Note: the PDK is modified. The flow below ran on IHP SG13G2 with a modified .lib file, in which the cells' delays, pin capacitances and power were randomly rescaled. The results are therefore not those of the original IHP SG13G2. The other PDK files (.lef, .gds, wire RC) are unchanged.

## src/rtl/calc_pkg.sv

```systemverilog
// rtl/calc_pkg.sv - shared encodings for the calculator key sequencer
// Holds state codes, key codes, write-target and display-select encodings,
// plus the display-select mapping used by the sequencer.
package calc_pkg;

    typedef enum logic [2:0] {
        ST_ENTRY_A = 3'b000,
        ST_ENTRY_B = 3'b001,
        ST_RESULT  = 3'b010,
        ST_CLEAR   = 3'b011
    } state_t;

    // key codes (function keys have key_type = 1)
    localparam logic [3:0] KEY_DIGIT_MAX = 4'd9;
    localparam logic [3:0] KEY_ADD       = 4'b1010;
    localparam logic [3:0] KEY_SUB       = 4'b1011;
    localparam logic [3:0] KEY_EQ        = 4'b1100;
    localparam logic [3:0] KEY_CLR       = 4'b1111;

    // reg_sel write targets
    localparam logic [1:0] SEL_NONE = 2'd0;
    localparam logic [1:0] SEL_A    = 2'd1;
    localparam logic [1:0] SEL_B    = 2'd2;
    localparam logic [1:0] SEL_RES  = 2'd3;

    // oe display selects
    localparam logic [1:0] OE_BLANK = 2'd0;
    localparam logic [1:0] OE_A     = 2'd1;
    localparam logic [1:0] OE_B     = 2'd2;
    localparam logic [1:0] OE_RES   = 2'd3;

    // Display follows the operand being typed; an empty B still shows A.
    function automatic logic [1:0] oe_of(input state_t s, input logic cnt_zero);
        case (s)
            ST_ENTRY_A: return cnt_zero ? OE_BLANK : OE_A;
            ST_ENTRY_B: return cnt_zero ? OE_A : OE_B;
            ST_RESULT:  return OE_RES;
            default:    return OE_BLANK;
        endcase
    endfunction

endpackage

```

## src/rtl/key_edge.sv

```systemverilog
// rtl/key_edge.sv - key press rising-edge detector
// Ports: clk, reset_n (async active-low), key_valid (key held), press (one
// cycle high on the first clock a key is seen held).
module key_edge (
    input  logic clk,
    input  logic reset_n,
    input  logic key_valid,
    output logic press
);

    logic prev;

    // History resets to 1 so a key still held when reset releases is not
    // taken as a fresh press.
    always_ff @(posedge clk or negedge reset_n) begin
        if (!reset_n) begin
            prev <= 1'b1;
        end else begin
            prev <= key_valid;
        end
    end

    assign press = key_valid & ~prev;

endmodule

```

## src/rtl/key_seq_ctrl.sv

```systemverilog
// rtl/key_seq_ctrl.sv - calculator keypad sequencer
// Ports: clk, reset_n (async active-low); key_valid/key_type/key_code keypad
// input; reg_sel, digit_we, digit_out, op_we, op_code, res_we, res_to_a, clr
// datapath controls; oe display select; overflow sticky flag; state debug.
module key_seq_ctrl
    import calc_pkg::*;
#(
    parameter int DIGITS = 4,
    parameter int CNT_W  = 3
) (
    input  logic       clk,
    input  logic       reset_n,
    input  logic       key_valid,
    input  logic       key_type,
    input  logic [3:0] key_code,
    output logic [1:0] reg_sel,
    output logic       digit_we,
    output logic [3:0] digit_out,
    output logic       op_we,
    output logic       op_code,
    output logic       res_we,
    output logic       res_to_a,
    output logic       clr,
    output logic [1:0] oe,
    output logic       overflow,
    output logic [2:0] state
);

    logic             press;
    state_t           state_q, n_state;
    logic [CNT_W-1:0] cnt, n_cnt;
    logic [1:0]       n_sel;
    logic             n_dwe, n_owe, n_ocode, n_rwe, n_rta, n_clr, n_ovf;
    logic [3:0]       n_dout;
    logic             is_digit, is_op, is_eq, is_clr;

    key_edge u_key_edge (
        .clk       (clk),
        .reset_n   (reset_n),
        .key_valid (key_valid),
        .press     (press)
    );

    assign is_digit = !key_type && (key_code <= KEY_DIGIT_MAX);
    assign is_op    = key_type && ((key_code == KEY_ADD) || (key_code == KEY_SUB));
    assign is_eq    = key_type && (key_code == KEY_EQ);
    assign is_clr   = key_type && (key_code == KEY_CLR);

    always_comb begin
        n_state = state_q;
        n_cnt   = cnt;
        n_sel   = SEL_NONE;
        n_dwe   = 1'b0;
        n_dout  = digit_out;
        n_owe   = 1'b0;
        n_ocode = op_code;
        n_rwe   = 1'b0;
        n_rta   = 1'b0;
        n_clr   = 1'b0;
        n_ovf   = overflow;

        case (state_q)
            ST_ENTRY_A, ST_ENTRY_B: begin
                if (press) begin
                    if (is_clr) begin
                        n_state = ST_CLEAR;
                    end else if (is_digit) begin
                        if (cnt < CNT_W'(DIGITS)) begin
                            n_dwe  = 1'b1;
                            n_sel  = (state_q == ST_ENTRY_A) ? SEL_A : SEL_B;
                            n_dout = key_code;
                            n_cnt  = cnt + CNT_W'(1);
                        end else begin
                            n_ovf = 1'b1;
                        end
                    end else if (is_op) begin
                        // A needs a digit before an operator; on an empty B
                        // the operator simply replaces the previous one.
                        if (state_q == ST_ENTRY_A && cnt != '0) begin
                            n_owe   = 1'b1;
                            n_ocode = key_code[0];
                            n_cnt   = '0;
                            n_state = ST_ENTRY_B;
                        end else if (state_q == ST_ENTRY_B && cnt == '0) begin
                            n_owe   = 1'b1;
                            n_ocode = key_code[0];
                        end
                    end else if (is_eq && state_q == ST_ENTRY_B && cnt != '0) begin
                        n_rwe   = 1'b1;
                        n_sel   = SEL_RES;
                        n_state = ST_RESULT;
                    end
                end
            end
            ST_RESULT: begin
                if (press) begin
                    if (is_clr) begin
                        n_state = ST_CLEAR;
                    end else if (is_op) begin
                        // chaining: result becomes A, then collect a new B
                        n_rta   = 1'b1;
                        n_owe   = 1'b1;
                        n_ocode = key_code[0];
                        n_cnt   = '0;
                        n_state = ST_ENTRY_B;
                    end
                end
            end
            ST_CLEAR: begin
                // any press edge in this cycle is dropped
                n_state = ST_ENTRY_A;
            end
            default: begin
                n_state = ST_CLEAR;
            end
        endcase

        // Entering CLEAR: the clear pulse and flag resets are visible together
        // in the CLEAR cycle itself.
        if (n_state == ST_CLEAR) begin
            n_clr   = 1'b1;
            n_cnt   = '0;
            n_ovf   = 1'b0;
            n_ocode = 1'b0;
        end
    end

    always_ff @(posedge clk or negedge reset_n) begin
        if (!reset_n) begin
            state_q   <= ST_ENTRY_A;
            cnt       <= '0;
            reg_sel   <= SEL_NONE;
            digit_we  <= 1'b0;
            digit_out <= 4'd0;
            op_we     <= 1'b0;
            op_code   <= 1'b0;
            res_we    <= 1'b0;
            res_to_a  <= 1'b0;
            clr       <= 1'b0;
            oe        <= OE_BLANK;
            overflow  <= 1'b0;
        end else begin
            state_q   <= n_state;
            cnt       <= n_cnt;
            reg_sel   <= n_sel;
            digit_we  <= n_dwe;
            digit_out <= n_dout;
            op_we     <= n_owe;
            op_code   <= n_ocode;
            res_we    <= n_rwe;
            res_to_a  <= n_rta;
            clr       <= n_clr;
            oe        <= oe_of(n_state, n_cnt == '0);
            overflow  <= n_ovf;
        end
    end

    assign state = state_q;

endmodule

```

## config.mk

```make
export PLATFORM = ihp-sg13g2
export DESIGN_NAME = key_seq_ctrl
export DESIGN_NICKNAME = d
export VERILOG_FILES = /design/src/rtl/calc_pkg.sv /design/src/rtl/key_edge.sv /design/src/rtl/key_seq_ctrl.sv
export SDC_FILE = /design/constraint.sdc
export NUM_CORES = 1
export LEC_CHECK = 0
export BUFFER_PORTS_ARGS = -buffer_cell sg13g2_buf_1
export CORE_MARGIN = 24
export CORE_UTILIZATION = 48
export DETAILED_ROUTE_END_ITERATION = 7
export GPL_ROUTABILITY_DRIVEN = 0
export LIB_FILES = /design/modified/sg13g2_stdcell_typ_1p20V_25C.lib
export MAX_ROUTING_LAYER = Metal4
export PLACE_DENSITY = 0.82
export SLEW_MARGIN = 20
export SYNTH_ARGS = -nofsm -noshare
export SYNTH_HDL_FRONTEND = slang
export SYNTH_SLANG_ARGS = --single-unit
```

## constraint.sdc

```tcl
create_clock -name clk -period 1.1 [get_ports clk]
set_input_delay 0.165 -clock clk [delete_from_list [all_inputs] [get_ports clk]]
set_output_delay 0.165 -clock clk [all_outputs]
set_load 0.02 [all_outputs]
```

## ihp-sg13g2_excerpts/config.mk

```make
# Excerpt of ihp-sg13g2/config.mk
# The design's config.mk overrides what is set with ?=.
export DONT_USE_CELLS += \
sg13g2_lgcp_1 \
sg13g2_sighold \
sg13g2_slgcp_1 \
sg13g2_dfrbp_2
export MIN_ROUTING_LAYER    ?= Metal2
export MAX_ROUTING_LAYER    ?= Metal5
```

## ihp-sg13g2_excerpts/tech.lef

```lef
# Excerpt of ihp-sg13g2/lef/sg13g2_tech.lef
LAYER Metal1
  TYPE ROUTING ;
  DIRECTION HORIZONTAL ;
  PITCH 0.42 ;
  WIDTH 0.16 ;
END Metal1
LAYER Metal2
  TYPE ROUTING ;
  DIRECTION VERTICAL ;
  PITCH 0.48 ;
  WIDTH 0.20 ;
END Metal2
LAYER Metal3
  TYPE ROUTING ;
  DIRECTION HORIZONTAL ;
  PITCH 0.42 ;
  WIDTH 0.20 ;
END Metal3
LAYER Metal4
  TYPE ROUTING ;
  DIRECTION VERTICAL ;
  PITCH 0.48 ;
  WIDTH 0.20 ;
END Metal4
LAYER Metal5
  TYPE ROUTING ;
  DIRECTION HORIZONTAL ;
  PITCH 0.42 ;
  WIDTH 0.20 ;
END Metal5
# Excerpt of ihp-sg13g2/lef/sg13g2_stdcell.lef
SITE CoreSite
  CLASS CORE ;
  SIZE 0.48 BY 3.78 ;
END CoreSite
```

## ihp-sg13g2_excerpts/setRC.tcl

```tcl
# Excerpt of ihp-sg13g2/setRC.tcl
# kohm/um and pF/um, for estimates until the routed wires are extracted.
set_layer_rc -layer Metal2 -resistance 2.53519E-03 -capacitance 1.69121E-04
set_layer_rc -layer Metal3 -resistance 1.54329E-03 -capacitance 1.82832E-04
set_layer_rc -layer Metal4 -resistance 6.31424E-04 -capacitance 1.66454E-04
set_layer_rc -layer Metal5 -resistance 6.84051E-04 -capacitance 8.57431E-05
set_wire_rc -signal -resistance 2.07259E-03 -capacitance 1.73072E-04
set_wire_rc -clock -resistance 2.48603E-03 -capacitance 1.44812E-04
```

## ihp-sg13g2_excerpts/modified/cells.lib

```liberty
/* modified .lib: these are not the original PDK's values */
/* Excerpt of the modified library that the flow read. It holds, for a selection of cell families,
   the type with the most instances after synthesis of the first run. It also covers part of the
   worst setup path after synthesis of the first run. Some of that path's arcs have their delay
   table, with only the index points near the path's slews and loads. Where several tables fit an
   arc's edges, the slowest sets its delay; tables that set no delay on this path are left out.
   Further tables are examples, with their first few index points only. Everything else is left out.
   */
/* /design/modified/sg13g2_stdcell_typ_1p20V_25C.lib (modified) */
library (sg13g2_stdcell_typ_1p20V_25C) {
  delay_model : table_lookup;
  capacitive_load_unit (1,pf);
  leakage_power_unit : "1pW";
  time_unit : "1ns";
  voltage_unit : "1V";
  nom_voltage : 1.2;
  power_lut_template (POWER_7x7ds1) {
    variable_1 : input_transition_time;
    variable_2 : total_output_net_capacitance;
  }
  lu_table_template (TIMING_DELAY_7x7ds1) {
    variable_1 : input_net_transition;
    variable_2 : total_output_net_capacitance;
  }
  power_lut_template (passive_POWER_7x1ds1) {
    variable_1 : input_transition_time;
  }
  cell (sg13g2_a21oi_1) {
    area : 9.072;
    cell_leakage_power : 99.595;
    pin (Y) {
      direction : "output";
      function : "!((A1*A2)+B1)";
      max_capacitance : 0.3;
    }
    pin (A1) {
      direction : "input";
      capacitance : 0.00331531;
      rise_capacitance : 0.00328451;
      fall_capacitance : 0.00334611;
    }
    pin (A2) {
      direction : "input";
      capacitance : 0.00335444;
      rise_capacitance : 0.0034054;
      fall_capacitance : 0.00330348;
    }
    pin (B1) {
      direction : "input";
      capacitance : 0.00316612;
      rise_capacitance : 0.00324368;
      fall_capacitance : 0.00308857;
    }
  }
  cell (sg13g2_a22oi_1) {
    area : 10.8486;
    pin (Y) {
      direction : "output";
      function : "!((A1*A2)+(B1*B2))";
      max_capacitance : 0.3;
      timing () {
        related_pin : "A2";
        timing_sense : negative_unate;
        timing_type : combinational;
        when : "(A1 * B1)";
        cell_rise (TIMING_DELAY_7x7ds1) {
          index_1 ("0.0186, 0.0966, 0.174");
          index_2 ("0.001, 0.0234");
          values ( \
            "0.0601636, 0.188327", \
            "0.0896085, 0.221432", \
            "0.108041, 0.249222" \
          );
        }
      }
    }
    pin (A1) {
      direction : "input";
      capacitance : 0.00341397;
      rise_capacitance : 0.00338863;
      fall_capacitance : 0.00343932;
    }
    pin (A2) {
      direction : "input";
      capacitance : 0.00340526;
      rise_capacitance : 0.00346177;
      fall_capacitance : 0.00334876;
    }
    pin (B1) {
      direction : "input";
      capacitance : 0.00334166;
      rise_capacitance : 0.00349256;
      fall_capacitance : 0.00319077;
    }
    pin (B2) {
      direction : "input";
      capacitance : 0.00331693;
      rise_capacitance : 0.00338667;
      fall_capacitance : 0.0032472;
    }
  }
  cell (sg13g2_and2_1) {
    area : 9.072;
    cell_leakage_power : 116.969;
    pin (X) {
      direction : "output";
      function : "(A*B)";
      max_capacitance : 0.3;
      timing () {
        related_pin : "B";
        timing_sense : positive_unate;
        timing_type : combinational;
        cell_rise (TIMING_DELAY_7x7ds1) {
          index_1 ("0.0186, 0.0966");
          index_2 ("0.001, 0.0234");
          values ( \
            "0.0829113, 0.163457", \
            "0.119085, 0.200554" \
          );
        }
      }
    }
    pin (A) {
      direction : "input";
      capacitance : 0.00300022;
      rise_capacitance : 0.00300236;
      fall_capacitance : 0.00299807;
    }
    pin (B) {
      direction : "input";
      capacitance : 0.00299262;
      rise_capacitance : 0.00305561;
      fall_capacitance : 0.00292963;
    }
  }
  cell (sg13g2_buf_1) {
    area : 7.2576;
    cell_leakage_power : 66.1902;
    pin (X) {
      direction : "output";
      function : "A";
      max_capacitance : 0.3;
    }
    pin (A) {
      direction : "input";
      capacitance : 0.00210495;
      rise_capacitance : 0.00213224;
      fall_capacitance : 0.00207767;
    }
  }
  cell (sg13g2_buf_4) {
    area : 14.5152;
    pin (X) {
      direction : "output";
      function : "A";
      max_capacitance : 1.2;
      timing () {
        related_pin : "A";
        timing_sense : positive_unate;
        timing_type : combinational;
        cell_fall (TIMING_DELAY_7x7ds1) {
          index_1 ("0.0186, 0.0966");
          index_2 ("0.001, 0.0936");
          values ( \
            "0.0724357, 0.146909", \
            "0.11582, 0.191464" \
          );
        }
      }
    }
    pin (A) {
      direction : "input";
      capacitance : 0.003443;
      rise_capacitance : 0.00358906;
      fall_capacitance : 0.00329695;
    }
  }
  cell (sg13g2_dfrbpq_1) {
    area : 48.9888;
    cell_leakage_power : 352.256;
    pin (Q) {
      direction : "output";
      function : "IQ";
      max_capacitance : 0.3;
      timing () {
        related_pin : "CLK";
        timing_sense : non_unate;
        timing_type : rising_edge;
        cell_rise (TIMING_DELAY_7x7ds1) {
          index_1 ("0.0186, 0.0966");
          index_2 ("0.001, 0.0234, 0.039");
          values ( \
            "0.139118, 0.197185, 0.235736", \
            "0.172556, 0.231135, 0.269789" \
          );
        }
      }
    }
    pin (CLK) {
      direction : "input";
      capacitance : 0.00301895;
      rise_capacitance : 0.00323659;
      fall_capacitance : 0.00276504;
      internal_power () {
        rise_power (passive_POWER_7x1ds1) {
          index_1 ("0.0186, 0.0966, 0.174");
          values ( \
            "0.0138085, 0.0133256, 0.0133586" \
          );
        }
      }
    }
    pin (D) {
      direction : "input";
      capacitance : 0.00154739;
      rise_capacitance : 0.00153639;
      fall_capacitance : 0.00155839;
    }
    pin (RESET_B) {
      direction : "input";
      capacitance : 0.00554446;
      rise_capacitance : 0.00555528;
      fall_capacitance : 0.00553543;
    }
    ff (IQ,IQN) {
      clear : "RESET_B'";
      clocked_on : "CLK";
      next_state : "D";
    }
  }
  cell (sg13g2_inv_1) {
    area : 5.4432;
    cell_leakage_power : 40.9521;
    pin (Y) {
      direction : "output";
      function : "!(A)";
      max_capacitance : 0.3;
      timing () {
        related_pin : "A";
        timing_sense : negative_unate;
        timing_type : combinational;
        cell_rise (TIMING_DELAY_7x7ds1) {
          index_1 ("0.0186, 0.0966");
          index_2 ("0.001, 0.0234, 0.039");
          values ( \
            "0.0220042, 0.0908397, 0.137107", \
            "0.0426217, 0.136296, 0.184406" \
          );
        }
      }
    }
    pin (A) {
      direction : "input";
      capacitance : 0.00344094;
      rise_capacitance : 0.00350304;
      fall_capacitance : 0.00337885;
    }
  }
  cell (sg13g2_mux2_2) {
    area : 19.9584;
    cell_leakage_power : 191.761;
    pin (X) {
      direction : "output";
      function : "(!S*A0)+(S*A1)";
      max_capacitance : 0.6;
      timing () {
        related_pin : "A0";
        timing_sense : positive_unate;
        timing_type : combinational;
        cell_rise (TIMING_DELAY_7x7ds1) {
          index_1 ("0.0186, 0.0966, 0.174");
          index_2 ("0.001, 0.0468");
          values ( \
            "0.103513, 0.192926", \
            "0.146842, 0.23677", \
            "0.17832, 0.270136" \
          );
        }
      }
      internal_power () {
        related_pin : "S";
        rise_power (POWER_7x7ds1) {
          index_1 ("0.0186, 0.0966");
          index_2 ("0.001, 0.0468");
          values ( \
            "0.0155272, 0.01646", \
            "0.0154878, 0.0163546" \
          );
        }
      }
    }
    pin (A0) {
      direction : "input";
      capacitance : 0.00257803;
      rise_capacitance : 0.00261474;
      fall_capacitance : 0.00254132;
    }
    pin (A1) {
      direction : "input";
      capacitance : 0.002674;
      rise_capacitance : 0.00271084;
      fall_capacitance : 0.00263716;
    }
    pin (S) {
      direction : "input";
      capacitance : 0.00468923;
      rise_capacitance : 0.0047324;
      fall_capacitance : 0.00464605;
    }
  }
  cell (sg13g2_nand3_1) {
    area : 9.072;
    cell_leakage_power : 54.9264;
    pin (Y) {
      direction : "output";
      function : "!(A*B*C)";
      max_capacitance : 0.3;
    }
    pin (A) {
      direction : "input";
      capacitance : 0.00311015;
      rise_capacitance : 0.003149;
      fall_capacitance : 0.0030713;
    }
    pin (B) {
      direction : "input";
      capacitance : 0.00325025;
      rise_capacitance : 0.0033641;
      fall_capacitance : 0.0031364;
    }
    pin (C) {
      direction : "input";
      capacitance : 0.0032175;
      rise_capacitance : 0.00334827;
      fall_capacitance : 0.00308674;
    }
  }
  cell (sg13g2_nand4_1) {
    area : 10.8864;
    pin (Y) {
      direction : "output";
      function : "!(A*B*C*D)";
      max_capacitance : 0.3;
      timing () {
        related_pin : "C";
        timing_sense : negative_unate;
        timing_type : combinational;
        cell_fall (TIMING_DELAY_7x7ds1) {
          index_1 ("0.0186, 0.0966");
          index_2 ("0.001, 0.0234");
          values ( \
            "0.0681031, 0.221118", \
            "0.0901624, 0.246908" \
          );
        }
      }
    }
    pin (A) {
      direction : "input";
      capacitance : 0.00310071;
      rise_capacitance : 0.00313467;
      fall_capacitance : 0.00306675;
    }
    pin (B) {
      direction : "input";
      capacitance : 0.00325117;
      rise_capacitance : 0.00335554;
      fall_capacitance : 0.00314679;
    }
    pin (C) {
      direction : "input";
      capacitance : 0.0032714;
      rise_capacitance : 0.00338949;
      fall_capacitance : 0.0031533;
    }
    pin (D) {
      direction : "input";
      capacitance : 0.00323929;
      rise_capacitance : 0.00337097;
      fall_capacitance : 0.00310761;
    }
  }
  cell (sg13g2_nor2_1) {
    area : 7.2576;
    cell_leakage_power : 52.2418;
    pin (Y) {
      direction : "output";
      function : "!(A+B)";
      max_capacitance : 0.3;
      timing () {
        related_pin : "A";
        timing_sense : negative_unate;
        timing_type : combinational;
        cell_rise (TIMING_DELAY_7x7ds1) {
          index_1 ("0.0186, 0.0966, 0.174");
          index_2 ("0.001, 0.0234");
          values ( \
            "0.0364947, 0.150438", \
            "0.0570812, 0.177515", \
            "0.0682672, 0.201141" \
          );
        }
      }
    }
    pin (A) {
      direction : "input";
      capacitance : 0.00334475;
      rise_capacitance : 0.0033134;
      fall_capacitance : 0.0033761;
    }
    pin (B) {
      direction : "input";
      capacitance : 0.00321097;
      rise_capacitance : 0.00329205;
      fall_capacitance : 0.00312987;
    }
  }
  cell (sg13g2_o21ai_1) {
    area : 9.072;
    cell_leakage_power : 119.042;
    pin (Y) {
      direction : "output";
      function : "!((A1+A2)*B1)";
      max_capacitance : 0.3;
      timing () {
        related_pin : "A2";
        timing_sense : negative_unate;
        timing_type : combinational;
        cell_rise (TIMING_DELAY_7x7ds1) {
          index_1 ("0.0186, 0.0966");
          index_2 ("0.001, 0.0234, 0.039");
          values ( \
            "0.0783683, 0.289928, 0.433806", \
            "0.117783, 0.337669, 0.482019" \
          );
        }
      }
      internal_power () {
        related_pin : "B1";
        rise_power (POWER_7x7ds1) {
          index_1 ("0.0186, 0.0966");
          index_2 ("0.001, 0.0234");
          values ( \
            "0.00220946, 0.00287948", \
            "0.00200937, 0.00257155" \
          );
        }
      }
    }
    pin (A1) {
      direction : "input";
      capacitance : 0.00364127;
      rise_capacitance : 0.00374131;
      fall_capacitance : 0.00354123;
    }
    pin (A2) {
      direction : "input";
      capacitance : 0.00360785;
      rise_capacitance : 0.00380974;
      fall_capacitance : 0.00340595;
    }
    pin (B1) {
      direction : "input";
      capacitance : 0.0034664;
      rise_capacitance : 0.00356359;
      fall_capacitance : 0.00336921;
    }
  }
  cell (sg13g2_or3_2) {
    area : 14.5152;
    cell_leakage_power : 112.454;
    pin (X) {
      direction : "output";
      function : "(A+B+C)";
      max_capacitance : 0.6;
      timing () {
        related_pin : "A";
        timing_sense : positive_unate;
        timing_type : combinational;
        cell_rise (TIMING_DELAY_7x7ds1) {
          index_1 ("0.0186, 0.0966");
          index_2 ("0.001, 0.0468");
          values ( \
            "0.0685112, 0.136276", \
            "0.108785, 0.1772" \
          );
        }
      }
    }
    pin (A) {
      direction : "input";
      capacitance : 0.00222369;
      rise_capacitance : 0.00223082;
      fall_capacitance : 0.00221656;
    }
    pin (B) {
      direction : "input";
      capacitance : 0.00216852;
      rise_capacitance : 0.00219844;
      fall_capacitance : 0.00213861;
    }
    pin (C) {
      direction : "input";
      capacitance : 0.00206117;
      rise_capacitance : 0.0021457;
      fall_capacitance : 0.00197664;
    }
  }
  cell (sg13g2_tielo) {
    area : 7.2576;
    cell_leakage_power : 41.6506;
    pin (L_LO) {
      direction : "output";
      function : "0";
    }
  }
  cell (sg13g2_xnor2_1) {
    area : 14.5152;
    cell_leakage_power : 122.703;
    pin (Y) {
      direction : "output";
      function : "!(A^B)";
      max_capacitance : 0.3;
      timing () {
        related_pin : "A";
        timing_sense : non_unate;
        timing_type : combinational;
        cell_rise (TIMING_DELAY_7x7ds1) {
          index_1 ("0.0186, 0.0966");
          index_2 ("0.001, 0.0234, 0.039");
          values ( \
            "0.0451488, 0.154724, 0.229368", \
            "0.0680084, 0.181424, 0.25637" \
          );
        }
      }
    }
    pin (A) {
      direction : "input";
      capacitance : 0.0062964;
      rise_capacitance : 0.00633358;
      fall_capacitance : 0.00625923;
    }
    pin (B) {
      direction : "input";
      capacitance : 0.00569891;
      rise_capacitance : 0.00572276;
      fall_capacitance : 0.00567505;
    }
  }
}
```

(results with the modified .lib)
Yosys cells after proc, flatten, opt, wreduce, memory -nomap -nowiden
Cells that the tools add are included.
{"block": "totals", "out_inout_bits": 18, "inputBits": 8, "regBits": 22}
{"block": "op_classes", "n_mux": 72, "n_addsub": 1, "n_lt_le_gt_ge": 2, "bitwise": 3, "n_eq_ne": 20, "n_reduce_logical": 23}
{"op": "$mux 3", "count": 19}
{"op": "$mux 1", "count": 39}
{"op": "$ne 3x3->1 const B", "count": 7}
{"op": "$mux 2", "count": 9}
{"op": "$eq 4x4->1 const B", "count": 4}
{"op": "$eq 3x2->1 const B", "count": 4}
{"op": "$logic_not 3->1", "count": 4}
{"op": "$reduce_and 5->1", "count": 2}
{"op": "$pmux 3 s3", "count": 1}
{"op": "$reduce_and 9->1", "count": 1}
{"op": "$logic_and 1x1->1", "count": 8}
{"op": "$eq 3x1->1 const B", "count": 2}
{"op": "$pmux 2 s3", "count": 1}
{"op": "$pmux 3 s2", "count": 1}
{"op": "$reduce_bool 2->1", "count": 3}
{"op": "$reduce_bool 3->1", "count": 2}
{"op": "$le 4x4->1 const B", "count": 1}
{"op": "$ne 2x1->1 const B", "count": 2}
{"op": "$ne 4x4->1 const B", "count": 1}
{"op": "$pmux 1 s2", "count": 2}
{"op": "$add 3x1->3 const B", "count": 1}
{"op": "$lt 3x3->1 const B", "count": 1}
{"op": "$not 1->1", "count": 2}
{"op": "$reduce_or 2->1", "count": 1}
{"op": "3 further kinds", "count": 3}

Logic depth before layout (Yosys ltp)
Gate-level depths: netlist of the first run.
{"block": "depth", "ltp_word": 15, "ltp_mapped": 9, "depth_no_buf": 7}

Cells and area by module
A second synthesis of the first run with hierarchy kept.
{"block": "unflattened", "cells_unflattened": 98, "area_unflattened_um2": 1799.8}
{"module": "key_seq_ctrl", "area_each_um2": 1736.3, "cells_per_inst": 95, "seq_area_each_um2": 979.8, "instances": 1}
{"module": "key_edge", "area_each_um2": 63.5, "cells_per_inst": 3, "seq_area_each_um2": 49.0, "instances": 1}

Worst setup path before layout of the first run
Ideal clock, no wire load.
{"block": "synth_path", "path_type": "input to register", "from": "input port key_code[2]", "to": "register oe[0]", "slack_ns": -0.057, "required_ns": 0.995, "arrival_time_ns": 1.053, "setup_ns": 0.105, "stages": 8, "n_path_buf": 2, "path_cell_list": "buf_8 -> o21ai_1 -> nand3_1 -> buf_4 -> nand3b_1 -> nand4_1 -> a22oi_1 -> and2_1"}
{"block": "synth_between", "elab_chain_cells": 15, "elab_cells_between_ends": 38, "cone_classes": "1 x order compare; 7 x eq/ne; 21 x mux; 9 x reduce/logical"}
{"element": "start: declaration", "line": "key_seq_ctrl.sv:15", "text": "input logic [3:0] key_code,"}
{"element": "$eq 4x4->1", "line": "key_seq_ctrl.sv:46", "text": "assign is_eq = key_type && (key_code == KEY_EQ);"}
{"element": "$logic_and 1x1->1", "line": "key_seq_ctrl.sv:46"}
{"element": "$logic_and 1x1->1 (2 in series)", "line": "key_seq_ctrl.sv:88", "text": "end else if (is_eq && state_q == ST_ENTRY_B && cnt != '0) begin"}
{"element": "$mux 3", "line": "key_seq_ctrl.sv:88"}
{"element": "$mux 3", "line": "key_seq_ctrl.sv:76", "text": "end else if (is_op) begin"}
{"element": "$mux 3", "line": "key_seq_ctrl.sv:67", "text": "end else if (is_digit) begin"}
{"element": "$mux 3", "line": "key_seq_ctrl.sv:65", "text": "if (is_clr) begin"}
{"element": "$mux 3", "line": "key_seq_ctrl.sv:64", "text": "if (press) begin"}
{"element": "$pmux 3 s3", "line": "key_seq_ctrl.sv:62", "text": "case (state_q)"}
{"element": "$eq 3x2->1", "line": "key_seq_ctrl.sv:120", "text": "if (n_state == ST_CLEAR) begin"}
{"element": "$mux 3", "line": "key_seq_ctrl.sv:120"}
{"element": "$logic_not 3->1", "line": "key_seq_ctrl.sv:153", "text": "oe <= oe_of(n_state, n_cnt == '0);"}
{"element": "$mux 2 or $mux 1 (tied branches)", "line": "calc_pkg.sv:36, calc_pkg.sv:35"}
{"element": "$pmux 2 s3 *", "line": "calc_pkg.sv:34", "text": "case (s)"}
{"element": "end signal: assignment", "line": "key_seq_ctrl.sv:153"}
{"element": "end: declaration", "line": "key_seq_ctrl.sv:24", "text": "output logic [1:0] oe,"}
Mark *: on every way between the ends. The rest lies on a longest branch, timed or not.
A chain may end at the register's enable or synchronous reset.

Worst setup path in the final report of the first run
{"block": "layout_path", "from": "register u_key_edge.prev", "to": "register oe[1]"}
{"block": "layout_between", "elab_chain_cells": 9, "elab_cells_between_ends": 16, "cone_classes": "3 x eq/ne; 9 x mux; 2 x bitwise; 2 x reduce/logical"}
{"element": "start: declaration", "line": "key_edge.sv:11", "text": "logic prev;"}
{"element": "start signal: assignment", "line": "key_edge.sv:19", "text": "prev <= key_valid;"}
{"element": "$not 1->1 *", "line": "key_edge.sv:23", "text": "assign press = key_valid & ~prev;"}
{"element": "$and 1x1->1 *", "line": "key_edge.sv:23"}
{"element": "$mux 3, on equally long branches", "line": "key_seq_ctrl.sv:96, key_seq_ctrl.sv:64"}
{"element": "$pmux 3 s3", "line": "key_seq_ctrl.sv:62"}
{"element": "$eq 3x2->1", "line": "key_seq_ctrl.sv:120"}
{"element": "$mux 3", "line": "key_seq_ctrl.sv:120"}
{"element": "$logic_not 3->1", "line": "key_seq_ctrl.sv:153"}
{"element": "$mux 2", "line": "calc_pkg.sv:36", "text": "ST_ENTRY_B: return cnt_zero ? OE_A : OE_B;"}
{"element": "$pmux 2 s3 *", "line": "calc_pkg.sv:34"}
Marked as above.

The excerpt's cells in the synthesized netlist of the first run
{"cell": "dfrbpq_1", "count": 21, "total_area_um2": 1028.8}
{"cell": "o21ai_1", "count": 8, "total_area_um2": 72.6}
{"cell": "nor2_1", "count": 8, "total_area_um2": 58.1}
{"cell": "inv_1", "count": 8, "total_area_um2": 43.5}
{"cell": "nand3_1", "count": 6, "total_area_um2": 54.4}
{"cell": "a21oi_1", "count": 5, "total_area_um2": 45.4}
{"cell": "and2_1", "count": 5, "total_area_um2": 45.4}
{"cell": "mux2_2", "count": 4, "total_area_um2": 79.8}
{"cell": "nand4_1", "count": 4, "total_area_um2": 43.5}
{"cell": "buf_1", "count": 2, "total_area_um2": 14.5}
{"cell": "buf_4", "count": 1, "total_area_um2": 14.5}
{"cell": "or3_2", "count": 1, "total_area_um2": 14.5}
{"cell": "xnor2_1", "count": 1, "total_area_um2": 14.5}
{"cell": "a22oi_1", "count": 1, "total_area_um2": 10.8}
{"cell": "tielo", "count": 1, "total_area_um2": 7.3}
{"cell": "types not in the excerpt (14)", "count": 30, "total_area_um2": 337.5}
{"cell": "all cells", "count": 106, "total_area_um2": 1885.1}

Cell delays on the worst setup path before layout of the first run
Ideal clock, no wire load.
{"block": "synth_launch", "path_type": "input to register", "input_arrival_ns": 0.1650}
{"cell": "buf_8", "arc": "A to X", "edges": "fall to fall", "input_transition_ns": 0.0000, "fanout": 8, "output_load_pF": 0.0239, "cell_delay_ns": 0.0722}
{"cell": "o21ai_1", "arc": "A2 to Y", "edges": "fall to rise", "input_transition_ns": 0.0278, "fanout": 4, "output_load_pF": 0.0133, "cell_delay_ns": 0.1993}
{"cell": "nand3_1", "arc": "B to Y", "edges": "rise to fall", "input_transition_ns": 0.2215, "fanout": 1, "output_load_pF": 0.0033, "cell_delay_ns": 0.1038}
{"cell": "buf_4", "arc": "A to X", "edges": "fall to fall", "input_transition_ns": 0.0668, "fanout": 9, "output_load_pF": 0.0350, "cell_delay_ns": 0.1269}
{"cell": "nand3b_1", "arc": "B to Y", "edges": "fall to rise", "input_transition_ns": 0.0491, "fanout": 3, "output_load_pF": 0.0100, "cell_delay_ns": 0.0588}
{"cell": "nand4_1", "arc": "C to Y", "edges": "rise to fall", "input_transition_ns": 0.0585, "fanout": 2, "output_load_pF": 0.0057, "cell_delay_ns": 0.1120}
{"cell": "a22oi_1", "arc": "A2 to Y", "edges": "fall to rise", "input_transition_ns": 0.1067, "fanout": 1, "output_load_pF": 0.0031, "cell_delay_ns": 0.1042}
{"cell": "and2_1", "arc": "B to X", "edges": "rise to rise", "input_transition_ns": 0.0742, "fanout": 1, "output_load_pF": 0.0015, "cell_delay_ns": 0.1107}
{"block": "synth_capture", "arrival_time_ns": 1.0528, "required_ns": 0.9954, "slack_ns": -0.0574}

(results with the modified .lib)
==> results.sh, run 1 <==
export IMPL_status="finished with violations"
export IMPL_violations="setup timing"
export IMPL_cts_tree="built"
export IMPL_skew_ns=0.01495
export IMPL_wl_metal4_microns=202
export IMPL_clk_pin_slew_ns=0.09
export IMPL_worstPathMaxFanout=4
export IMPL_cts_sinks=21
export IMPL_die_h_microns=110.7
export IMPL_critical_path_class="flip-flop to flip-flop"
export IMPL_maxSlewViolCount=0
export IMPL_drc=0
export IMPL_grt_overflow=0
export IMPL_yosysSeqAreaShare_pct=54.57
export IMPL_drv_fanout=0
export IMPL_finalPower_mw=2.765
export IMPL_track_usage_pct=6.846
export IMPL_drtIter0Drc=140
export IMPL_synth_cell_types=29
export IMPL_syn_nets=114
export IMPL_die_area_sq_mm=0.01225
export IMPL_combPwrFrac_pct=27.7
export IMPL_drv_cap=0
export IMPL_io_pins=26
export IMPL_htreeDepth=2
export IMPL_multi_input_area_sq_um=782.0
export IMPL_holdPathStages=3
export IMPL_required_ns=1.21
export IMPL_coreArea_sq_mm=0.003538
export IMPL_synth_comb_area_leader="simple AND/OR/NAND/NOR gates"
export IMPL_antenna_found_initial=0
export IMPL_synth_compound_area_share_pct=10.39
export IMPL_timing_rr_end="oe[1]"
export IMPL_fin_crit_ns=1.174
export IMPL_drive_gt1_share_pct=17.05
export IMPL_rows=15
export IMPL_setup_slack_ns=-0.07395
export IMPL_setup_viol=3
export IMPL_netSwitchingPower_mw=0.6570
export IMPL_ys_ff_latch=21
export IMPL_post_dp_hpwl_mm=3.122
export IMPL_p_int_mw=2.108
export IMPL_seqPwrFrac_pct=62.4
export IMPL_die_x_microns=110.7
export IMPL_clockBufferDepth=2
export IMPL_hold_class="input port to flip-flop"
export IMPL_p_leak_nw=56.40
export IMPL_layout_area_seq_sq_mm=0.001038
export IMPL_tightest_slew_ns=0.2451
export IMPL_nWellTaps=0
export IMPL_insertion_delay_ns=0.24
export IMPL_grt_pass1_vias=1012
export IMPL_cp_start_kind="flip-flop"
export IMPL_area_delta_synth_final_pct=31.67
export IMPL_hold_path_end="u_key_edge.prev"
export IMPL_cp_end_kind="flip-flop"
export IMPL_antenna_left=0
export IMPL_avgViaCountPerCell=5.773
export IMPL_syn_inst=106
export IMPL_nNetsFinal=183
export IMPL_grt_max_degree=9
export IMPL_syn_area_sq_mm=0.001885
export IMPL_place_port_buffers=24
export IMPL_power_density_mw_per_mm2=1114
export IMPL_layout_common_cells="59 x buf_1, 16 x dfrbpq_1, 11 x inv_1"
export IMPL_diodes=0
export IMPL_root_buffer="buf_2"
export IMPL_mostFrequentLayoutCell="buf_1"
export IMPL_fin_crit_sh_pct=106.7
export IMPL_hold_ws_ns=0.1552
export IMPL_wl_metal3_mm=1.585
export IMPL_synth_area_mux_share_pct=4.235
export IMPL_vdd_ir_drop_max_v=0.008802
export IMPL_max_slew_margin_rel_pct=90.23
export IMPL_switching_share_pct=23.76
export IMPL_r2r_start="u_key_edge.prev"
export IMPL_start_util_pct=53.28
export IMPL_cts_buffers=5
export IMPL_fill_cells=168
export IMPL_hp_start="key_valid"
export IMPL_synthSimpleGateAreaFrac_pct=24.06
export IMPL_routedWlPerCell_microns=22.10
export IMPL_grt_pass1_wl_mm=6.580
export IMPL_r2r_cells=7
export IMPL_syn_area_per_cell_sq_um=17.78
export IMPL_hold_viol=0
export IMPL_pwr_share_clk_pct=9.8
export IMPL_vias=1016
export IMPL_yosys_area_share_xor_xnor_pct=0.7700
export IMPL_drt_first_pass_iters=4
export IMPL_ys_warn_count=1
export IMPL_fmax_mhz=851.8
export IMPL_r2r_slack_ns=-0.07
export IMPL_metal2Wirelength_mm=2.101
export IMPL_wirelength_mm=3.889
export IMPL_rsz0062_at_grt="yes"
export IMPL_worstPathArrival_ns=1.28
[flip-flops by register name, summed over array words and instances (netlist names)]
name / count
digit_out: 4
cnt: 3
oe: 2
reg_sel: 2
state: 2
clr: 1
digit_we: 1
op_code: 1
op_we: 1
overflow: 1
res_to_a: 1
res_we: 1
u_key_edge.prev: 1
[critical path: stages (launching register included)]
cell      delay [ns]
dfrbpq_2        0.19
nand2_2         0.07
or3_2           0.18
a221oi_1        0.21
buf_1           0.15
buf_1           0.09
nand3_1         0.07
o21ai_1         0.07
[layer usage]
layer,GRT usage (%),part of all wire (%)
Metal2,13.02,54
Metal5,-,0
Metal4,0.2688,5.2
Metal3,7.155,41
[worst max-delay path by stage]
| stage | start | endpoint | slack [ns] | cells after the start |
|---|---|---|---|---|
| after floorplan | key_code[2] | oe[0] | -0.06 | 8 |
| after global placement | key_code[2] | oe[1] | -0.11 | 7 |
| after detailed placement | key_code[1] | oe[0] | -0.18 | 8 |
| final | u_key_edge.prev | oe[1] | -0.07 | 7 |
| after CTS | u_key_edge.prev | oe[1] | -0.05 | 7 |
| after global routing | u_key_edge.prev | oe[1] | -0.17 | 7 |
[area by class of cell]
class | instances | share of cell area [%]
timing repair buffer | 67 | 22.15
clock buffer | 5 | 1.827
multi-input combinational | 71 | 31.51
clock inverter | 3 | 0.6579
inverter | 8 | 1.754
tie | 1 | 0.2924
sequential | 21 | 41.81
[Yosys cell counts]
library cell,number,area share (%)
dfrbpq_1,21,55
inv_1,8,2.3
nor2_1,8,3.1
o21ai_1,8,3.8
nand3_1,6,2.9
a21oi_1,5,2.4
and2_1,5,2.4
mux2_2,4,4.2
nand2b_1,4,1.9
nand4_1,4,2.3
nor3_1,4,1.9
nor4_1,4,2.3
a21o_1,3,2.0
nand2_1,3,1.2
nand3b_1,3,2.0
a221oi_1,2,1.5
buf_1,2,0.77
a22oi_1,1,0.58
and3_1,1,0.67
and4_2,1,0.87
buf_2,1,0.48
buf_4,1,0.77
buf_8,1,1.3
nor2b_1,1,0.48
or2_1,1,0.48
or3_2,1,0.77
or4_1,1,0.77
tielo,1,0.38
xnor2_1,1,0.77
[repair_timing]
action	4_1_cts	5_1_grt
endpoints found under the setup margin	3	11
setup buffers	1	3
gates resized for setup	9	9
hold buffers	0	0
pin swaps	5	10
[metrics by stage]
stage               utilization [%]  instance area (sq um)  instances  setup slack (ns)  setup TNS, ns
floorplan                         -                   1885        106          -0.05745       -0.05745
global placement              65.64                   2322        165           -0.1095        -0.4836
detailed placement            65.64                   2322        165           -0.1751        -0.9527
CTS                           69.13                   2446        174          -0.05072       -0.09872
global route                  70.15                   2482        176           -0.1666        -0.4584
finish                        70.15                   2482        176          -0.07395        -0.1834
[cells by family (layout without fill, tap and decap cells)]
family | count (synthesis) | in the layout
other cells | 1 | 1
simple gates | 47 | 47
xor+xnor | 1 | 1
flops | 21 | 21
compound gates | 19 | 19
buf+inv | 13 | 83
mux | 4 | 4
[power groups by stage]
stage / logic, mW / registers [mW] / clock network, mW
6_report: 0.767 / 1.73 / 0.272
5_1_grt: 0.840 / 1.75 / 0.320
4_1_cts: 0.748 / 1.71 / 0.287
3_5_place_dp: 0.720 / 1.73 / 0
3_3_place_gp: 0.700 / 1.73 / 0
2_1_floorplan: 0.409 / 1.79 / 0
(Power assumes the default switching activity.)
==> inputs of run 2 (changes only) <==
--- a/config.mk
+++ b/config.mk
@@ -5,6 +5,7 @@
 export SDC_FILE = /design/constraint.sdc
 export NUM_CORES = 1
 export LEC_CHECK = 0
+export ABC_AREA = 1
 export BUFFER_PORTS_ARGS = -buffer_cell sg13g2_buf_1
 export CORE_MARGIN = 24
 export CORE_UTILIZATION = 48
(results with the modified .lib)
==> results.sh, run 2 <==
export IMPL_power_density_mw_per_mm2=1136
export IMPL_vias=1001
export IMPL_drv_fanout=0
export IMPL_fin_crit_sh_pct=97.04
export IMPL_drtIter0Drc=98
export IMPL_cts_tree="built"
export IMPL_r2r_slack_ns=0.03
export IMPL_dp_cells=173
export IMPL_fin_util_pct=63.10
export IMPL_antenna_found_initial=0
export IMPL_stdcell_count=190
export IMPL_start_util_pct=51.85
export IMPL_drive_gt1_share_pct=25.26
export IMPL_yosysTopAreaCellShare_pct=50.63
export IMPL_top_regs="digit_out x4, cnt x3"
export IMPL_antenna_left=0
export IMPL_largest_reg_flops=4
export IMPL_area_delta_synth_final_pct=21.70
export IMPL_yosysSeqAreaShare_pct=50.63
export IMPL_ys_warn_count=1
export IMPL_skew_ns=0.01339
export IMPL_io_pins=26
export IMPL_grt_overflow=0
export IMPL_synth_cell_types=22
export IMPL_cts_buffers=5
export IMPL_drc=0
export IMPL_avgViaCountPerCell=5.268
export IMPL_synth_cells_most_frequent="38 x nand2_1, 21 x dfrbpq_1, 12 x inv_1, 11 x nor2_1"
export IMPL_clockBufferDepth=2
export IMPL_grt_pass1_vias=945
export IMPL_wirelength_mm=3.923
export IMPL_layout_common_cells="42 x buf_1, 33 x nand2_1, 18 x dfrbpq_1"
export IMPL_grt_pass1_wl_mm=6.004
export IMPL_rows=16
export IMPL_fmax_mhz=936.8
export IMPL_post_dp_hpwl_mm=3.051
export IMPL_drv_cap=0
export IMPL_tightest_slew_ns=0.2306
export IMPL_root_buffer="buf_2"
export IMPL_fin_crit_ns=1.067
export IMPL_diodes=0
export IMPL_insertion_delay_ns=0.24
export IMPL_clk_pin_slew_ns=0.09
export IMPL_maxSlewViolCount=0
export IMPL_die_x_microns=113.1
export IMPL_postCtsHoldBufs=0
export IMPL_drt_first_pass_iters=4
export IMPL_worstPathMaxFanout=7
export IMPL_p_leak_nw=72.23
export IMPL_synth_ff_type="dfrbpq_1"
export IMPL_finalPower_mw=2.809
export IMPL_syn_inst=137
export IMPL_routedWlPerCell_microns=20.65
export IMPL_die_h_microns=113.1
export IMPL_grt_max_degree=9
export IMPL_max_slew_margin_rel_pct=90.80
export IMPL_required_ns=1.24
export IMPL_setup_viol=0
export IMPL_rsz0062_at_grt="yes"
export IMPL_ys_top_cells_by_area="dfrbpq_1 51%, nand2_1 14%, nand2_2 4.3%, nor2_2 4.3%, nor2_1 3.9%"
export IMPL_critical_path_class="flip-flop to flip-flop"
export IMPL_track_usage_pct=6.085
export IMPL_nWellTaps=0
export IMPL_mostFrequentLayoutCell="buf_1"
export IMPL_die_area_sq_mm=0.01278
export IMPL_syn_area_sq_mm=0.002032
export IMPL_syn_nets=145
export IMPL_worstPathArrival_ns=1.21
export IMPL_coreArea_sq_mm=0.003919
export IMPL_place_port_buffers=24
export IMPL_hold_class="input port to flip-flop"
export IMPL_status="completed"
export IMPL_vdd_ir_drop_max_v=0.006655
export IMPL_syn_area_per_cell_sq_um=14.83
export IMPL_htreeDepth=2
export IMPL_cp_end_kind="flip-flop"
export IMPL_nNetsFinal=197
export IMPL_cp_start_kind="flip-flop"
export IMPL_ys_ff_latch=21
export IMPL_hold_ws_ns=0.06557
export IMPL_hold_viol=0
export IMPL_cts_sinks=21
export IMPL_synth_area_leader_cell="dfrbpq_1"
export IMPL_yosysMostFrequentCell="nand2_1"
export IMPL_top_register="digit_out"
==> run 2: cell count changes after synthesis, moves of 4 or more <==
cell and change:
nand2_1 +35, nand2_2 +8, nor2_2 +8, o21ai_1 -6
and2_1 -5, inv_2 +5, inv_1 +4, mux2_2 -4
nor2b_2 +4, nor4_1 -4
==> run 2: layer usage <==
layer / vias to the layer above / GRT usage, % / wire [microns]
Metal1: 541 / - / -
Metal4: 0 / 0.1510 / 138
Metal3: 22 / 5.896 / 1520
Metal5: - / - / 0
Metal2: 438 / 12.27 / 2263
==> run 2: report_power, final <==
part	switching (mW)	internal [mW]
Clock	0.180	0.103
Combinational	0.449	0.339
Sequential	0.0952	1.64
==> run 2: layout make-up <==
| cell class | instances | area [sq um] |
|---|---|---|
| tie cells | 1 | 7.258 |
| fillers | 212 | 1446 |
| clock inverters | 3 | 16.33 |
| repair buffers | 46 | 341.1 |
| clock buffers | 5 | 45.36 |
| inverters | 18 | 114.3 |
| multi-input cells | 96 | 914.5 |
| flip-flops and latches | 21 | 1034 |
==> run 2: logic make-up (layout without fill, tap and decap cells) <==
group / after synthesis / in the layout / share of synthesized area, %
and+or+nand+nor: 84 / 84 / 35.98
muxes: 3 / 3 / 2.679
AOI/OAI and AO/OA: 8 / 8 / 3.750
xor gates and xnor gates: 1 / 1 / 0.7143
other: 1 / 1 / 0.3571
DFF: 21 / 21 / 50.63
buffers and inverters: 19 / 72 / 5.893
==> run 2: worst paths after layout <==
check / from / end / cells after the start
setup / recovery: state[1] / oe[0] / 12
hold / removal: key_valid / u_key_edge.prev / 2
setup reg to reg: state[1] / oe[0] / 12
hold reg to reg: op_code / op_code / 2
max in group asynchronous: reset_n / res_we / 3
min in group asynchronous: reset_n / state[1] / 2
==> run 2: critical path: stages (launching register included) <==
cell      delay [ns]
dfrbpq_2        0.23
inv_4           0.07
nand2_2         0.05
nor2_1          0.04
nand2_1         0.03
nand2_1         0.04
nor2b_1         0.08
nor2_2          0.06
nor2b_2         0.10
nor2_2          0.06
nor2_2          0.07
nand3_1         0.09
nand2_1         0.04
==> run 2: repair_timing <==
item,in CTS,in global routing
gates cloned,0,0
pin swaps,0,10
setup buffers,0,9
endpoints found under the setup margin,2,3
resized for setup,1,12
==> run 2: per-stage QoR <==
step / setup TNS [ns] / worst slack, ns / cell area (sq um)
3_3_place_gp: 0 / 0.0003962 / 2299
3_5_place_dp: -0.1300 / -0.05743 / 2299
4_1_cts: 0 / 0.009362 / 2362
5_1_grt: -0.2158 / -0.07180 / 2473
2_1_floorplan: 0 / 0.05065 / 2032
6_report: 0 / 0.03254 / 2473
==> inputs of run 3 (changes only) <==
--- a/config.mk
+++ b/config.mk
@@ -14,6 +14,7 @@
 export LIB_FILES = /design/modified/sg13g2_stdcell_typ_1p20V_25C.lib
 export MAX_ROUTING_LAYER = Metal4
 export PLACE_DENSITY = 0.82
+export REMOVE_ABC_BUFFERS = 1
 export SLEW_MARGIN = 20
 export SYNTH_ARGS = -nofsm -noshare
 export SYNTH_HDL_FRONTEND = slang
(results with the modified .lib)
==> results.sh, run 3 (synthesis results as in run 2) <==
export IMPL_grt_overflow=0
export IMPL_mostFrequentLayoutCell="buf_1"
export IMPL_htreeDepth=2
export IMPL_pwr_share_clk_pct=10.0
export IMPL_fin_crit_sh_pct=99.05
export IMPL_die_h_microns=113.1
export IMPL_clk_pin_slew_ns=0.09
export IMPL_die_area_sq_mm=0.01278
export IMPL_finalSetupTns_ns=0
export IMPL_max_slew_margin_rel_pct=89.30
export IMPL_cp_slowest_cell="dfrbpq_1"
export IMPL_hold_path_end="u_key_edge.prev"
export IMPL_cp_num_buf_inv=1
export IMPL_wirelength_mm=3.831
export IMPL_skew_ns=0.01515
export IMPL_clockBufferDepth=2
export IMPL_start_util_pct=51.85
export IMPL_antenna_found_initial=0
export IMPL_switching_share_pct=25.23
export IMPL_path_cells="nand2_2, nor2_2, nand2_2, inv_2, nand2_2, nand3_1, nor2b_2, nor2_2, nor2_2, nand3_1, nand2_2"
export IMPL_wl_metal4_microns=227
export IMPL_cts_buffers=5
export IMPL_cp_start_kind="flip-flop"
export IMPL_hp_start="key_valid"
export IMPL_drive_gt1_share_pct=24.73
export IMPL_cts_sinks=21
export IMPL_power_density_mw_per_mm2=1153
export IMPL_cp_end_kind="flip-flop"
export IMPL_required_ns=1.23
export IMPL_die_x_microns=113.1
export IMPL_setup_slack_ns=0.01040
export IMPL_top_regs="digit_out x4, cnt x3"
export IMPL_insertion_delay_ns=0.24
export IMPL_seqPwrFrac_pct=62.9
export IMPL_nNetsFinal=189
export IMPL_metal2Wirelength_mm=2.031
export IMPL_post_dp_hpwl_mm=3.048
export IMPL_cp_top_family="simple AND/OR/NAND/NOR gates"
export IMPL_routedWlPerCell_microns=21.05
export IMPL_grt_pass1_wl_mm=5.990
export IMPL_diodes=0
export IMPL_holdPathStages=2
export IMPL_drv_cap=0
export IMPL_p_leak_nw=74.12
export IMPL_r2r_cells=11
export IMPL_tightest_slew_ns=0.2683
export IMPL_combPwrFrac_pct=27.1
export IMPL_fin_crit_ns=1.090
export IMPL_rsz0062_at_grt="yes"
export IMPL_p_int_mw=2.066
export IMPL_drt_first_pass_iters=4
export IMPL_critical_path_class="flip-flop to flip-flop"
export IMPL_setup_viol=0
export IMPL_fill_cells=216
export IMPL_drc=0
export IMPL_hold_class="input port to flip-flop"
export IMPL_area_delta_synth_final_pct=17.95
export IMPL_coreArea_sq_mm=0.003919
export IMPL_fmax_mhz=917.8
export IMPL_hold_viol=0
export IMPL_grt_pass1_vias=978
export IMPL_max_stage_delay_ns=0.19
export IMPL_cts_tree="built"
export IMPL_wl_metal3_mm=1.572
export IMPL_nWellTaps=0
export IMPL_netSwitchingPower_mw=0.6970
export IMPL_io_pins=26
export IMPL_top_register="digit_out"
export IMPL_largest_reg_flops=4
export IMPL_status="completed"
export IMPL_timing_rr_end="oe[0]"
export IMPL_drtIter0Drc=73
export IMPL_root_buffer="buf_2"
export IMPL_r2r_slack_ns=0.01
export IMPL_rows=16
export IMPL_crit_top_cell="nand2_2"
export IMPL_track_usage_pct=6.040
export IMPL_worstPathMaxFanout=5
export IMPL_avgViaCountPerCell=5.440
export IMPL_worstPathArrival_ns=1.22
export IMPL_maxSlewViolCount=0
export IMPL_antenna_left=0
export IMPL_layout_common_cells="36 x buf_1, 32 x nand2_1, 17 x dfrbpq_1"
export IMPL_vdd_ir_drop_max_v=0.01135
export IMPL_vias=990
export IMPL_place_port_buffers=24
export IMPL_post_place_ws_ns=-0.04657
export IMPL_drv_fanout=0
export IMPL_r2r_start="u_key_edge.prev"
export IMPL_grt_max_degree=9
export IMPL_postCtsHoldBufs=0
## run 3: worst max-delay path by stage
| stage | slack [ns] | start | endpoint | cells after the start |
|---|---|---|---|---|
| after global placement | 0.002 | key_valid | oe[0] | 13 |
| after detailed placement | -0.05 | key_code[3] | oe[1] | 14 |
| after CTS | 0.009 | state[1] | oe[1] | 13 |
| final | 0.01 | u_key_edge.prev | oe[0] | 11 |
| after global routing | -0.07 | u_key_edge.prev | oe[0] | 12 |
| after floorplan | 0.05 | state[0] | oe[0] | 13 |
## run 3: metrics by stage
stage / total power [mW] / cells / hold WS [ns] / util [%] / cell area [sq um]
finish: 2.763 / 182 / 0.06605 / 61.16 / 2397
global route: 2.896 / 182 / 0.04100 / 61.16 / 2397
CTS: 2.734 / 178 / 0.05304 / 59.68 / 2339
detailed placement: 2.467 / 170 / 0.2470 / 58.06 / 2275
global placement: 2.454 / 170 / 0.2436 / 58.06 / 2275
floorplan: 2.252 / 136 / 0.2137 / - / 2025
## run 3: layer usage
metal / vias up / global-route usage [%] / share of wire [%]
Metal3: 47 / 6.327 / 41
Metal2: 421 / 11.33 / 53
Metal5: - / - / 0
Metal1: 522 / - / -
Metal4: 0 / 0.3775 / 5.9
## run 3: power groups by stage
stage / clock network (mW) / registers [mW] / logic [mW]
2_1_floorplan: 0 / 1.84 / 0.410
3_3_place_gp: 0 / 1.75 / 0.707
3_5_place_dp: 0 / 1.76 / 0.711
4_1_cts: 0.292 / 1.72 / 0.719
5_1_grt: 0.320 / 1.75 / 0.824
6_report: 0.277 / 1.74 / 0.748
## run 3: final cells by class
| cell class | count | area [sq um] | area share, % |
|---|---|---|---|
| flip-flops and latches | 21 | 1036 | 43.22 |
| multi-input cells | 96 | 898.1 | 37.47 |
| repair buffers | 38 | 279.4 | 11.66 |
| inverters | 18 | 114.3 | 4.769 |
| clock buffers | 5 | 45.36 | 1.893 |
| clock inverters | 3 | 16.33 | 0.6813 |
| tie cells | 1 | 7.258 | 0.3028 |
## run 3: timing repair
item	4_1_cts	5_1_grt
setup buffers	0	5
resized for setup	1	10
setup endpoints to repair	3	4
pin swaps	0	9
gates cloned	0	0
## run 3: worst reg2reg max path, delay by kind of cell (launching register included)
family / cells / stage delay [ns]
buffers and inverters: 1 / 0.04
and+or+nand+nor: 10 / 0.74
DFF: 1 / 0.19
